[src/rtl/pkt_wr_sched_pkg.sv]
// Shared types and constants for the packet write scheduler.
package pkt_wr_pkg;

    localparam int unsigned WORD_BYTES = 4;

    typedef enum logic [2:0] {
        IDLE,
        LOAD,
        CHECK,
        ISSUE,
        WAIT,
        COMMIT
    } state_t;

    // Packet descriptor: byte offsets, end is exclusive.
    typedef struct packed {
        logic [31:0] pkt_begin;
        logic [31:0] pkt_end;
    } desc_t;

    // A packet is unusable if empty, not whole words, or larger than the limit.
    function automatic logic desc_malformed(input logic [31:0] len,
                                            input logic [31:0] max_bytes);
        return (len == '0) || (len[1:0] != 2'b00) || (len > max_bytes);
    endfunction

endpackage

[src/rtl/pkt_wr_sched_desc_fifo.sv]
// First-word-fall-through descriptor queue; a push into a full queue is
// accepted when a pop happens in the same cycle.
module desc_fifo
    import pkt_wr_pkg::*;
#(
    parameter int unsigned DEPTH = 8
) (
    input  logic  clk,
    input  logic  reset,
    input  logic  push,
    input  desc_t wr_data,
    input  logic  pop,
    output desc_t rd_data,
    output logic  full,
    output logic  empty
);

    localparam int unsigned AW = $clog2(DEPTH);

    typedef logic [AW:0]   cnt_t;
    typedef logic [AW-1:0] idx_t;

    localparam cnt_t CNT_FULL = cnt_t'(DEPTH);
    localparam cnt_t CNT_ONE  = cnt_t'(1);
    localparam idx_t IDX_ONE  = idx_t'(1);

    desc_t mem_q [DEPTH];
    idx_t  wr_idx_q;
    idx_t  rd_idx_q;
    cnt_t  cnt_q;
    logic  push_ok;
    logic  pop_ok;

    assign full    = (cnt_q == CNT_FULL);
    assign empty   = (cnt_q == '0);
    assign rd_data = mem_q[rd_idx_q];
    assign pop_ok  = pop && !empty;
    assign push_ok = push && (!full || pop_ok);

    // Storage array; contents need no reset because occupancy gates reads.
    always_ff @(posedge clk) begin
        if (push_ok) begin
            mem_q[wr_idx_q] <= wr_data;
        end
    end

    // Read/write indices and occupancy count.
    always_ff @(posedge clk) begin
        if (!reset) begin
            wr_idx_q <= '0;
            rd_idx_q <= '0;
            cnt_q    <= '0;
        end else begin
            if (push_ok) begin
                wr_idx_q <= wr_idx_q + IDX_ONE;
            end
            if (pop_ok) begin
                rd_idx_q <= rd_idx_q + IDX_ONE;
            end
            if (push_ok && !pop_ok) begin
                cnt_q <= cnt_q + CNT_ONE;
            end else if (pop_ok && !push_ok) begin
                cnt_q <= cnt_q - CNT_ONE;
            end
        end
    end

endmodule

[src/rtl/pkt_wr_sched.sv]
// Schedules captured-packet writes into a host ring buffer: queues
// descriptors, waits for ring space, issues one wr_ctrl burst per packet
// and advances the producer pointer with wrap.
module pkt_wr_sched
    import pkt_wr_pkg::*;
#(
    parameter int unsigned DESC_DEPTH = 8,
    parameter logic [31:0] RING_BASE  = 32'h0,
    parameter logic [31:0] RING_SIZE  = 32'h100000,
    parameter int unsigned MAX_WORDS  = 256,
    parameter int unsigned TIMEOUT    = 65535
) (
    input  logic        clk,
    input  logic        reset,
    input  logic        enable,
    input  logic        desc_valid,
    input  logic [31:0] desc_begin,
    input  logic [31:0] desc_end,
    output logic        desc_ready,
    input  logic [31:0] host_rd_ptr,
    output logic        wc_start,
    output logic [31:0] wc_pkt_begin,
    output logic [31:0] wc_pkt_end,
    output logic [31:0] wc_wr_addr,
    input  logic        wc_rdy,
    output logic [31:0] wr_ptr,
    output logic [31:0] pkt_count,
    output logic [15:0] drop_count,
    output logic        timeout_err,
    output logic        irq
);

    localparam logic [31:0] MAX_BYTES = 32'(MAX_WORDS * WORD_BYTES);
    localparam logic [31:0] RESERVE   = 32'(WORD_BYTES);
    localparam logic [31:0] TMO_LAST  = 32'(TIMEOUT - 1);

    state_t      state_q, state_d;
    desc_t       cur_q, cur_d;
    logic [31:0] len_q, len_d;
    logic [31:0] wr_ptr_q, wr_ptr_d;
    logic [31:0] addr_q, addr_d;
    logic [31:0] pkt_cnt_q, pkt_cnt_d;
    logic [15:0] drop_q, drop_d;
    logic        tmo_q, tmo_d;
    logic [31:0] wcnt_q, wcnt_d;
    logic        rdy_prev_q;

    desc_t       head;
    logic        fifo_full;
    logic        fifo_empty;
    logic        fifo_pop;
    logic        fifo_push;

    logic [31:0] used;
    logic [31:0] free_bytes;
    logic [32:0] end_sum;
    logic        wrap;
    logic [32:0] need;
    logic        bad_len;
    logic [31:0] commit_ptr;

    assign desc_ready = !fifo_full;
    assign fifo_push  = desc_valid && !fifo_full;

    desc_fifo #(
        .DEPTH (DESC_DEPTH)
    ) u_fifo (
        .clk     (clk),
        .reset   (reset),
        .push    (fifo_push),
        .wr_data ('{pkt_begin: desc_begin, pkt_end: desc_end}),
        .pop     (fifo_pop),
        .rd_data (head),
        .full    (fifo_full),
        .empty   (fifo_empty)
    );

    // Ring occupancy, wrap decision and space requirement for the loaded packet.
    always_comb begin
        used       = (wr_ptr_q >= host_rd_ptr) ? (wr_ptr_q - host_rd_ptr)
                                               : (wr_ptr_q + RING_SIZE - host_rd_ptr);
        free_bytes = RING_SIZE - RESERVE - used;
        end_sum    = {1'b0, wr_ptr_q} + {1'b0, len_q};
        wrap       = (end_sum > {1'b0, RING_SIZE});
        need       = wrap ? ({1'b0, len_q} + {1'b0, RING_SIZE - wr_ptr_q})
                          : {1'b0, len_q};
        bad_len    = desc_malformed(len_q, MAX_BYTES);
        commit_ptr = (end_sum[31:0] == RING_SIZE) ? '0 : end_sum[31:0];
    end

    // Next-state logic, register next values and single-cycle pulses.
    always_comb begin
        state_d   = state_q;
        cur_d     = cur_q;
        len_d     = len_q;
        wr_ptr_d  = wr_ptr_q;
        addr_d    = addr_q;
        pkt_cnt_d = pkt_cnt_q;
        drop_d    = drop_q;
        tmo_d     = tmo_q;
        wcnt_d    = wcnt_q;
        fifo_pop  = 1'b0;
        wc_start  = 1'b0;
        irq       = 1'b0;
        case (state_q)
            IDLE: begin
                if (enable && !fifo_empty) begin
                    state_d = LOAD;
                end
            end
            LOAD: begin
                fifo_pop = 1'b1;
                cur_d    = head;
                len_d    = head.pkt_end - head.pkt_begin;
                state_d  = CHECK;
            end
            CHECK: begin
                if (bad_len) begin
                    if (drop_q != '1) begin
                        drop_d = drop_q + 16'd1;
                    end
                    state_d = IDLE;
                end else if (need > {1'b0, free_bytes}) begin
                    state_d = CHECK;
                end else begin
                    if (wrap) begin
                        wr_ptr_d = '0;
                        addr_d   = RING_BASE;
                    end else begin
                        addr_d   = RING_BASE + wr_ptr_q;
                    end
                    wcnt_d  = '0;
                    state_d = ISSUE;
                end
            end
            ISSUE: begin
                wc_start = 1'b1;
                state_d  = WAIT;
            end
            WAIT: begin
                // Only a fresh rising edge counts; a level already high at issue is stale.
                if (wc_rdy && !rdy_prev_q) begin
                    state_d = COMMIT;
                end else if (wcnt_q == TMO_LAST) begin
                    tmo_d   = 1'b1;
                    state_d = IDLE;
                end else begin
                    wcnt_d = wcnt_q + 32'd1;
                end
            end
            COMMIT: begin
                irq       = 1'b1;
                wr_ptr_d  = commit_ptr;
                pkt_cnt_d = pkt_cnt_q + 32'd1;
                state_d   = IDLE;
            end
            default: begin
                state_d = IDLE;
            end
        endcase
    end

    // State and datapath registers with synchronous active-low reset.
    always_ff @(posedge clk) begin
        if (!reset) begin
            state_q    <= IDLE;
            cur_q      <= '0;
            len_q      <= '0;
            wr_ptr_q   <= '0;
            addr_q     <= '0;
            pkt_cnt_q  <= '0;
            drop_q     <= '0;
            tmo_q      <= 1'b0;
            wcnt_q     <= '0;
            rdy_prev_q <= 1'b0;
        end else begin
            state_q    <= state_d;
            cur_q      <= cur_d;
            len_q      <= len_d;
            wr_ptr_q   <= wr_ptr_d;
            addr_q     <= addr_d;
            pkt_cnt_q  <= pkt_cnt_d;
            drop_q     <= drop_d;
            tmo_q      <= tmo_d;
            wcnt_q     <= wcnt_d;
            rdy_prev_q <= wc_rdy;
        end
    end

    assign wc_pkt_begin = cur_q.pkt_begin;
    assign wc_pkt_end   = cur_q.pkt_end;
    assign wc_wr_addr   = addr_q;
    assign wr_ptr       = wr_ptr_q;
    assign pkt_count    = pkt_cnt_q;
    assign drop_count   = drop_q;
    assign timeout_err  = tmo_q;

endmodule

[config.mk]
export PLATFORM = ihp-sg13g2
export DESIGN_NAME = pkt_wr_sched
export DESIGN_NICKNAME = d
export VERILOG_FILES = /design/src/rtl/pkt_wr_sched_pkg.sv /design/src/rtl/pkt_wr_sched_desc_fifo.sv /design/src/rtl/pkt_wr_sched.sv
export SDC_FILE = /design/constraint.sdc
export NUM_CORES = 1
export LEC_CHECK = 0
export BUFFER_PORTS_ARGS = -buffer_cell sg13g2_buf_2
export CAP_MARGIN = 20
export CELL_PAD_IN_SITES_DETAIL_PLACEMENT = 1
export CELL_PAD_IN_SITES_GLOBAL_PLACEMENT = 1
export CORE_MARGIN = 20
export CORE_UTILIZATION = 40
export CTS_BUF_LIST = sg13g2_buf_2 sg13g2_buf_4 sg13g2_buf_8
export DETAILED_ROUTE_END_ITERATION = 12
export PLACE_DENSITY_LB_ADDON = 0.2
export SLEW_MARGIN = 15
export SYNTH_ARGS = -nofsm -noshare
export SYNTH_HDL_FRONTEND = slang
export SYNTH_SLANG_ARGS = --single-unit
export TNS_END_PERCENT = 1
[constraint.sdc]
create_clock -name clk -period 6.1 [get_ports clk]
set_input_delay 0.915 -clock clk [delete_from_list [all_inputs] [get_ports clk]]
set_output_delay 0.915 -clock clk [all_outputs]
set_load 0.01 [all_outputs]
## Yosys cells after proc, flatten, opt, wreduce, memory -nomap -nowiden

Memories as Yosys holds them, arrays and structs flattened. A register that Yosys moved wholly into a read port is not among the register bits.
Cells that the tools add are included.

| word-level totals | value |
|---|---|
| memory bits (read-only) | 0 |
| register bits | 255 |
| latch bits | 0 |
| bits of input ports | 101 |
| bits in writable memories | 512 |
| output and inout bits | 180 |
| memories kept | 1 |

| cells by class | value |
|---|---|
| reductions and logical operators | 28 |
| multiplexer cells | 27 |
| bitwise operators | 3 |
| add/sub/neg operators | 15 |
| magnitude comparators | 4 |
| shift-type cells | 0 |
| multiply operators | 0 |
| equal/unequal tests | 15 |
| divide/modulo/power cells | 0 |

Memory list:

| name | depth | bits a word | rd ports | clocked after memory_dff | write ports | RTL line | source |
|---|---|---|---|---|---|---|---|
| u_fifo.mem_q | 8 | 64 | 1 | 1 | 1 | pkt_wr_sched_desc_fifo.sv:27 | `desc_t mem_q [DEPTH];` |

Operator list:

| cell | count |
|---|---|
| 32-bit two-way mux | 9 |
| 32-bit one-hot mux with 2 select lines | 2 |
| 32-bit subtractor | 3 |
| 32-bit by 32-bit adder with 33-bit output | 2 |
| 32-bit by 1-bit adder with 32-bit output (second input constant) | 2 |
| 33-bit by 21-bit > comparator with 1-bit output (second input constant) | 1 |
| 33-bit by 32-bit > comparator with 1-bit output | 1 |
| 33-bit two-way mux | 1 |
| 32-bit by 21-bit adder with 32-bit output (second input constant) | 1 |
| 32-bit by 16-bit == test with 1-bit output (second input constant) | 1 |
| 32-bit by 21-bit == test with 1-bit output (second input constant) | 1 |
| 32-bit greater-or-equal comparator | 1 |
| 32-bit by 11-bit > comparator with 1-bit output (second input constant) | 1 |
| 32-bit logical NOT | 1 |
| 20-bit by 32-bit subtractor with 32-bit output (first input constant) | 1 |
| 21-bit by 32-bit subtractor with 32-bit output (first input constant) | 1 |
| 16-bit by 1-bit adder with 16-bit output (second input constant) | 1 |
| 16-bit inequality test (second input constant) | 1 |
| 3-bit two-way mux | 5 |
| 3-bit one-hot mux with 5 select lines | 1 |
| 3-bit AND reduction | 4 |
| 2-bit inequality test (second input constant) | 5 |
| 4-bit two-way mux | 2 |
| 2-bit nonzero test | 4 |
| other kinds (18) | 40 |

## Longest topological paths before layout

Gate-level depths: netlist of run 1.

| logic depth | value |
|---|---|
| depth after elaboration | 9 |
| depth in mapped cells | 39 |
| gate-level depth less buffers | 24 |

## By module

A second synthesis of run 1 with hierarchy kept.

| unflattened totals | value |
|---|---|
| cells, all modules | 5134 |
| area, all modules | 88550.7 um^2 |

By module, submodules not included:

| module | cells each | area each (um^2) | instances |
|---|---|---|---|
| desc_fifo | 1466 | 44668.7 | 1 |
| pkt_wr_sched | 3668 | 43882.0 | 1 |

## Worst setup path before layout of run 1

No wires, ideal clock.

| timing | value |
|---|---|
| path type | in2reg |
| start point | input host_rd_ptr[11] |
| end point | register wr_ptr_q[0], in the netlist wr_ptr[0] |
| buffers on the path | 11 |
| path slack | 1.319 ns |
| data arrival time | 4.658 ns |
| setup time | 0.122 ns |
| cell stages on the path | 35 |
| cell sequence | buf_4 xnor2_1 mux2_1 o21ai_1 buf_1 nand3b_1 a221oi_1 buf_4 nor3_1 buf_2 xnor2_1 a221oi_1 buf_2 nor4_2 buf_2 or4_1 buf_4 nor4_1 mux4_1 nand3b_1 buf_4 nor3_2 xor2_1 xnor2_1 xnor2_1 a221oi_1 and4_1 nor3_1 o21ai_1 buf_4 nand2_2 buf_8 nor2_1 buf_4 o21ai_1 |

| on the way | value |
|---|---|
| word-level cells in the longest chain between the ends | 6 |

RTL lines:

| element | RTL line | source |
|---|---|---|
| from (decl) | pkt_wr_sched.sv:20 | `input logic [31:0] host_rd_ptr,` |
| 32-bit subtractor, or another cell as far along | pkt_wr_sched.sv:81 | `: (wr_ptr_q + RING_SIZE - host_rd_ptr);` |
| 32-bit two-way mux (*) | pkt_wr_sched.sv:80 | `used = (wr_ptr_q >= host_rd_ptr) ? (wr_ptr_q - host_rd_ptr)` |
| 20-bit by 32-bit subtractor with 32-bit output (*) | pkt_wr_sched.sv:82 | `free_bytes = RING_SIZE - RESERVE - used;` |
| 33-bit by 32-bit > comparator with 1-bit output (*) | pkt_wr_sched.sv:123 | `end else if (need > {1'b0, free_bytes}) begin` |
| 2-bit inequality test (no source line) (*) | n/a |  |
| 3-bit AND reduction (no source line) (*) | n/a |  |
| to (signal assigned) | pkt_wr_sched.sv:180 | `wr_ptr_q <= wr_ptr_d;` |
| to (decl) | pkt_wr_sched.sv:40 | `logic [31:0] wr_ptr_q, wr_ptr_d;` |

Mark *: on every way between the ends. The rest lies on a longest branch, timed or not.
A chain may end at the register's enable or synchronous reset.

## Worst setup path after layout of run 1

| timing | value |
|---|---|
| start point | register wr_ptr_q[1], in the netlist wr_ptr[1] |
| end point | register addr_q[5], in the netlist wc_wr_addr[5] |

| on the way | value |
|---|---|
| word-level cells in the longest chain between the ends | 7 |

RTL lines:

| element | RTL line | source |
|---|---|---|
| 32-bit by 21-bit adder with 32-bit output | pkt_wr_sched.sv:81 |  |
| 32-bit subtractor | pkt_wr_sched.sv:81 |  |
| 32-bit two-way mux | pkt_wr_sched.sv:80 |  |
| 20-bit by 32-bit subtractor with 32-bit output | pkt_wr_sched.sv:82 |  |
| 33-bit by 32-bit > comparator with 1-bit output | pkt_wr_sched.sv:123 |  |
| 1-bit NOT (no source line) | n/a |  |
| 3-bit AND reduction (no source line) | n/a |  |
| to (signal assigned) | pkt_wr_sched.sv:181 | `addr_q <= addr_d;` |
| to (decl) | pkt_wr_sched.sv:41 | `logic [31:0] addr_q, addr_d;` |

Parallel ways exist; a longest one is shown, timed or not.

==> run summary, run 1 <==
worst hold start: timeout_err$_SDFFE_PN0P_
Worst Path Max Fanout: 8
Slew @ Worst Pin: 0.930 ns
top cell type's share of synthesized area: 0.423
DRT iter0 DRCs: 1700
vias: 37956
register area share after synthesis: 0.423
Startpoint Class: flop
element type at the critical path end: flop
Placement Setup Slack: -0.0776 ns
Synth Register Bits: 759
Clk pin slew, worst setup/hold paths: 0.04 ns
TNS Setup: 0 ns
die area: 259000 sq um
outcome: complete, but fails checks
CORE AREA: 218000 sq um
r2r setup slk: 0.39 ns
# DRC: 0
violated checks: fanout limit
H-tree depth: 4
number of global-route vias before repair: 40567
fmax: 0.175 GHz
cts hold-fix bufs: 0
vias per inst: 6.23
final setup fails: 0
share of cells above drive strength 1: 0.0749
Tapcell Cnt: 0
Final Hold Vio Count: 0
GPL Wtd Cong: 0.503
fin util: 0.440
synthesized cell area: 87800 sq um
pins over their fanout limit: 1
Num CTS Buffers: 113
HP Class: reg -> reg
Post-Syn Instances: 5179
Tot Pwr: 13.6 mW
Unique masters post-synth: 42
leading area contributor after synthesis: dfrbpq_1
Die X: 509 um
n_diodes: 0
Area contributors post-synth: dfrbpq_1 42%, mux2_1 12%, mux4_1 5.6%
Clock Skew: 0.0228 ns
number of warnings issued by yosys: 1
Die Ht: 509 um
first-pass GRT wire length: 307000 um
Ports: 281
Max Transition Viols Final: 0
final period utilization: 0.936
Metal4 wire len: 3570 um
min cycle time layout: 5.71 ns
fin nets: 6185
total global routing track utilization: 0.101
CTS tree: done
DP HPWL: 168000 um
Max clock buf depth: 3
Endpoint, Worst Hold: timeout_err$_SDFFE_PN0P_
Max Cap Violations: 0
RR Endpoint: wc_wr_addr[5]$_SDFFE_PN0P_
Slew Limit Headroom: 0.629
most frequent CP cell: buf_1
Synth Flop Type: dfrbpq_1
reg2reg path depth: 35
Port Buf Inserts: 269
post-route ant nets: 0
Slowest-stage cell, CP: nand3b_1
Rows: 123
Cell Int Power: 10.3 mW
Worst EP required: 6.37 ns
fin worst setup slack: 0.389 ns
later-pin clock latency in the skew report: 0.41 ns
Worst EP arrival: 5.98 ns
gr ovfl total: 0
combinational power share: 0.218
initial antenna violation count: 0
Crit Path Class: reg -> reg
PD cells: 142 nW/um^2
initial core utilization: 0.404
Sw Pwr: 3.27 mW
clock sink count: 759
pin count of the biggest net entering global routing: 17
syn avg cell area: 17.0 sq um
Total Wirelength: 208000 um
peak supply drop: 3.83 mV
Root Buffer Master: buf_8
leak pwr: 7540 nW
Clock power frac: 0.195
sequential power share: 0.587
worst r2r src: wr_ptr[1]$_SDFFE_PN0P_
Sw Ratio: 0.241
Area Overhead vs Synth: 9.04%
Crit path largest cell delay: 0.36 ns
Metal2 Wirelength: 111000 um
TritonRoute pass-1 iters: 5
post-DR wirelength/cell: 34.1 um
Hold Path Cell Cnt: 2
WL Metal3: 93300 um
==> cell families (layout without fill, tap and decap cells) <==
family                    after synthesis  in the layout  share of synthesized area
AOI/OAI and AO/OA                     799            799                     0.0932
and+or+nand+nor                      1777           1777                      0.177
buffers and inverters                 813            954                     0.0771
other                                   2            770                   0.000165
xor gates and xnor gates              301            301                     0.0497
DFF                                   759            759                      0.423
muxes                                 728            728                      0.179
==> timing repair <==
action,4_1_cts,5_1_grt
gates resized for setup,0,6
setup endpoints to repair,0,84
setup buffers,0,16
==> through the flow <==
step / hold slack [ns] / cells / instance area [sq um]
2_1_floorplan: 0.265 / 5947 / 93400
3_3_place_gp: 0.283 / 5953 / 92900
4_1_cts: 0.290 / 6072 / 95600
5_1_grt: 0.316 / 6088 / 95800
3_5_place_dp: 0.280 / 5953 / 92900
6_report: 0.287 / 6088 / 95800
==> flip-flops by register name, indices dropped and copies added, names as in the netlist, named ones only <==
| signal | count |
|---|---|
| u_fifo.mem_q | 512 |
| len_q | 32 |
| pkt_count | 32 |
| wc_pkt_begin | 32 |
| wc_pkt_end | 32 |
| wcnt_q | 32 |
| wr_ptr | 32 |
| wc_wr_addr | 21 |
| drop_count | 16 |
| u_fifo.cnt_q | 4 |
| state_q | 3 |
| u_fifo.rd_idx_q | 3 |
| u_fifo.wr_idx_q | 3 |
| rdy_prev_q | 1 |
| timeout_err | 1 |
==> routing by layer <==
metal   up-vias  GRT usage  share of wire
Metal1    19607          -              -
Metal2    17911      0.245           0.53
Metal3      434      0.165           0.45
Metal4        4    0.00179          0.017
Metal5        -          0       0.000024
==> how the worst max path moves through the flow <==
stage                                       from                    endpoint  slack [ns]  cells past startpoint
after floorplan                  host_rd_ptr[11]      wr_ptr[0]$_SDFFE_PN0P_        1.32                     35
after global placement            host_rd_ptr[5]  wc_wr_addr[7]$_SDFFE_PN0P_       0.001                     28
after detailed placement          host_rd_ptr[2]  wc_wr_addr[3]$_SDFFE_PN0P_       -0.08                     28
after CTS                 wr_ptr[1]$_SDFFE_PN0P_  wc_wr_addr[3]$_SDFFE_PN0P_        0.11                     29
after global routing      wr_ptr[1]$_SDFFE_PN0P_  wc_wr_addr[2]$_SDFFE_PN0P_       -0.03                     35
final                     wr_ptr[1]$_SDFFE_PN0P_  wc_wr_addr[5]$_SDFFE_PN0P_        0.39                     35
==> worst max-delay path, delay by kind of cell (launching register included) <==
kind | cells | cell delay (ns)
AO/OA/AOI/OAI | 8 | 0.98
XOR/XNOR | 3 | 0.63
buffers and inverters | 12 | 1.73
flip-flops | 1 | 0.23
AND/OR/NAND/NOR | 12 | 1.99
==> layout by cell type (no fill, tap or decap), types with 212 or more instances in the layout <==
master / n
dfrbpq_1: 759
nand2_1: 297
tiehi: 759
o21ai_1: 263
a21oi_1: 302
buf_1: 393
buf_2: 290
xnor2_1: 212
mux2_1: 600
nor2_1: 508
==> cell usage after synthesis (59+ instances only) <==
cell / n
xnor2_1: 212
dfrbpq_1: 759
a21oi_1: 302
a22oi_1: 59
mux2_1: 600
nand2b_1: 113
a21o_1: 66
o21ai_1: 263
nor2b_1: 124
mux4_1: 128
xor2_1: 89
and2_1: 86
buf_1: 497
nand4_1: 79
nand2_1: 297
inv_1: 142
nor2_1: 509
a221oi_1: 105
buf_2: 84
nor3_1: 172
nand3_1: 150
==> area by class of cell <==
cell class	count	area, sq um
multi-input combinational	3605	43900
inverter	144	787
clock buffer	113	2670
fill	14770	122000
clock inverter	6	38.1
sequential	759	37200
tie	770	5590
timing repair buffer	691	5620
==> power groups by stage <==
| stage | sequential [mW] | combinational, mW | clock (mW) |
|---|---|---|---|
| final | 7.97 | 2.96 | 2.65 |
| after global routing | 8.03 | 3.28 | 2.87 |
| after CTS | 7.98 | 2.99 | 2.69 |
| after detailed placement | 8.05 | 2.97 | 0 |
| after global placement | 8.03 | 2.92 | 0 |
| after floorplan | 7.92 | 2.16 | 0 |
Note: power is estimated with default switching activity, not from simulation.
==> inputs of run 2 (changes only) <==
--- a/config.mk
+++ b/config.mk
@@ -14,6 +14,7 @@
 export CTS_BUF_LIST = sg13g2_buf_2 sg13g2_buf_4 sg13g2_buf_8
 export DETAILED_ROUTE_END_ITERATION = 12
 export PLACE_DENSITY_LB_ADDON = 0.2
+export RECOVER_POWER = 50
 export SLEW_MARGIN = 15
 export SYNTH_ARGS = -nofsm -noshare
 export SYNTH_HDL_FRONTEND = slang
==> run 2 against run 1 <==
The flow still finishes with violations (fanout limit). Sequential cell count is the same. Sequential power is essentially flat. Utilization shrank 0.14 points. Non-clock buffer count is the same. Clock skew shrank 0.00075 ns. Final cell count is the same. Die area is the same. Register-to-register slack gained 0.02 ns. Combinational power is essentially flat. Critical path depth is the same. Via count grew 0.12%. Critical endpoint unchanged. Highest routed layer unchanged.
==> run summary, run 2 (same netlist as run 1, synthesis figures left out) <==
GPL Wtd Cong: 0.503
Startpoint Class: flop
post-route ant nets: 0
Ports: 281
outcome: complete, but fails checks
Final Hold Vio Count: 0
Slew Limit Headroom: 0.627
cell area after layout: 95500 sq um
TritonRoute pass-1 iters: 5
sequential power share: 0.588
max reg flops: 512
PD cells: 142 nW/um^2
fmax: 0.176 GHz
Root Buffer Master: buf_8
clock sink count: 759
Clock power frac: 0.196
gr ovfl total: 0
final period utilization: 0.933
Cell Int Power: 10.3 mW
Top reg by flops: u_fifo.mem_q
# DRC: 0
leak pwr: 7540 nW
vias per inst: 6.24
die area: 259000 sq um
most frequent cells in the layout: 759 x dfrbpq_1, 759 x tiehi, 600 x mux2_1
Fill cells: 14835
total global routing track utilization: 0.101
Clk pin slew, worst setup/hold paths: 0.04 ns
CORE AREA: 218000 sq um
Clock Skew: 0.0220 ns
DRT iter0 DRCs: 1670
Die X: 509 um
Tot Pwr: 13.6 mW
Num CTS Buffers: 113
peak supply drop: 3.81 mV
Tapcell Cnt: 0
fin util: 0.439
H-tree depth: 4
fin nets: 6185
later-pin clock latency in the skew report: 0.40 ns
share of cells above drive strength 1: 0.0468
Total Wirelength: 208000 um
Sw Pwr: 3.27 mW
pins over their fanout limit: 1
post-DR wirelength/cell: 34.1 um
Bufs and invs on worst path: 12
Max Cap Violations: 0
number of global-route vias before repair: 40567
initial core utilization: 0.404
TNS Setup: 0 ns
Max clock buf depth: 3
vias: 38003
Max Transition Viols Final: 0
initial antenna violation count: 0
Worst EP arrival: 5.96 ns
DP HPWL: 168000 um
Slew @ Worst Pin: 0.935 ns
Crit Path Class: reg -> reg
violated checks: fanout limit
pin count of the biggest net entering global routing: 17
first-pass GRT wire length: 307000 um
element type at the critical path end: flop
n_diodes: 0
HP Class: reg -> reg
Slowest-stage cell, CP: nand3b_1
Sw Ratio: 0.241
dpl cell area: 92900 sq um
Rows: 123
Port Buf Inserts: 269
Worst EP required: 6.37 ns
most frequent CP cell: buf_1
Worst Path Max Fanout: 8
Area Overhead vs Synth: 8.69%
CTS tree: done
Crit path max-delay family: simple AND/OR/NAND/NOR gates
final setup fails: 0
Crit path largest cell delay: 0.35 ns
combinational power share: 0.217
cts hold-fix bufs: 0
Die Ht: 509 um
min cycle time layout: 5.69 ns
run 2: power by group through the flow:
stage               logic (mW)  clock network (mW)  registers (mW)
floorplan                 2.16                   0            7.92
global placement          2.92                   0            8.03
detailed placement        2.97                   0            8.05
CTS                       2.99                2.69            7.98
global route              3.26                2.87            8.03
finish                    2.94                2.65            7.97
run 2: final timing paths:
path	to	slack (ns)	start	cells past startpoint
hold / removal	timeout_err$_SDFFE_PN0P_	0.29	timeout_err$_SDFFE_PN0P_	2
setup / recovery	wc_wr_addr[5]$_SDFFE_PN0P_	0.41	wr_ptr[1]$_SDFFE_PN0P_	35
setup reg to reg	wc_wr_addr[5]$_SDFFE_PN0P_	0.41	wr_ptr[1]$_SDFFE_PN0P_	35
hold reg to reg	timeout_err$_SDFFE_PN0P_	0.29	timeout_err$_SDFFE_PN0P_	2
run 2: worst register-to-register path, delay by kind of cell (launching register included):
family,cells,stage delay (ns)
AOI/OAI and AO/OA,8,0.98
DFF,1,0.23
xor gates and xnor gates,3,0.64
and+or+nand+nor,12,1.99
buffers and inverters,12,1.73
run 2: layer usage:
metal	wire (um)	share of wire	vias up	GRT usage
Metal2	111000	0.53	17949	0.245
Metal1	-	-	19609	-
Metal4	3860	0.019	4	0.00179
Metal3	93300	0.45	441	0.165
Metal5	15	0.000072	-	0
run 2: area by class of cell:
type | instances | area (sq um) | area share
timing repair buffer | 691 | 5310 | 0.0556
inverter | 144 | 787 | 0.00825
multi-input combinational | 3605 | 43900 | 0.460
sequential | 759 | 37200 | 0.389
clock inverter | 6 | 38.1 | 0.000399
tie | 770 | 5590 | 0.0585
clock buffer | 113 | 2670 | 0.0279
run 2: repair_timing:
item / CTS / global route
setup buffers: 0 / 16
resized for setup: 0 / 6
setup endpoints to repair: 0 / 84
run 2: per-stage QoR:
step / cells / setup slack, ns / hold slack, ns
6_report: 6088 / 0.408 / 0.286
3_3_place_gp: 5953 / 0.00137 / 0.283
2_1_floorplan: 5947 / 1.32 / 0.265
4_1_cts: 6072 / 0.110 / 0.290
3_5_place_dp: 5953 / -0.0776 / 0.280
5_1_grt: 6088 / -0.0318 / 0.315
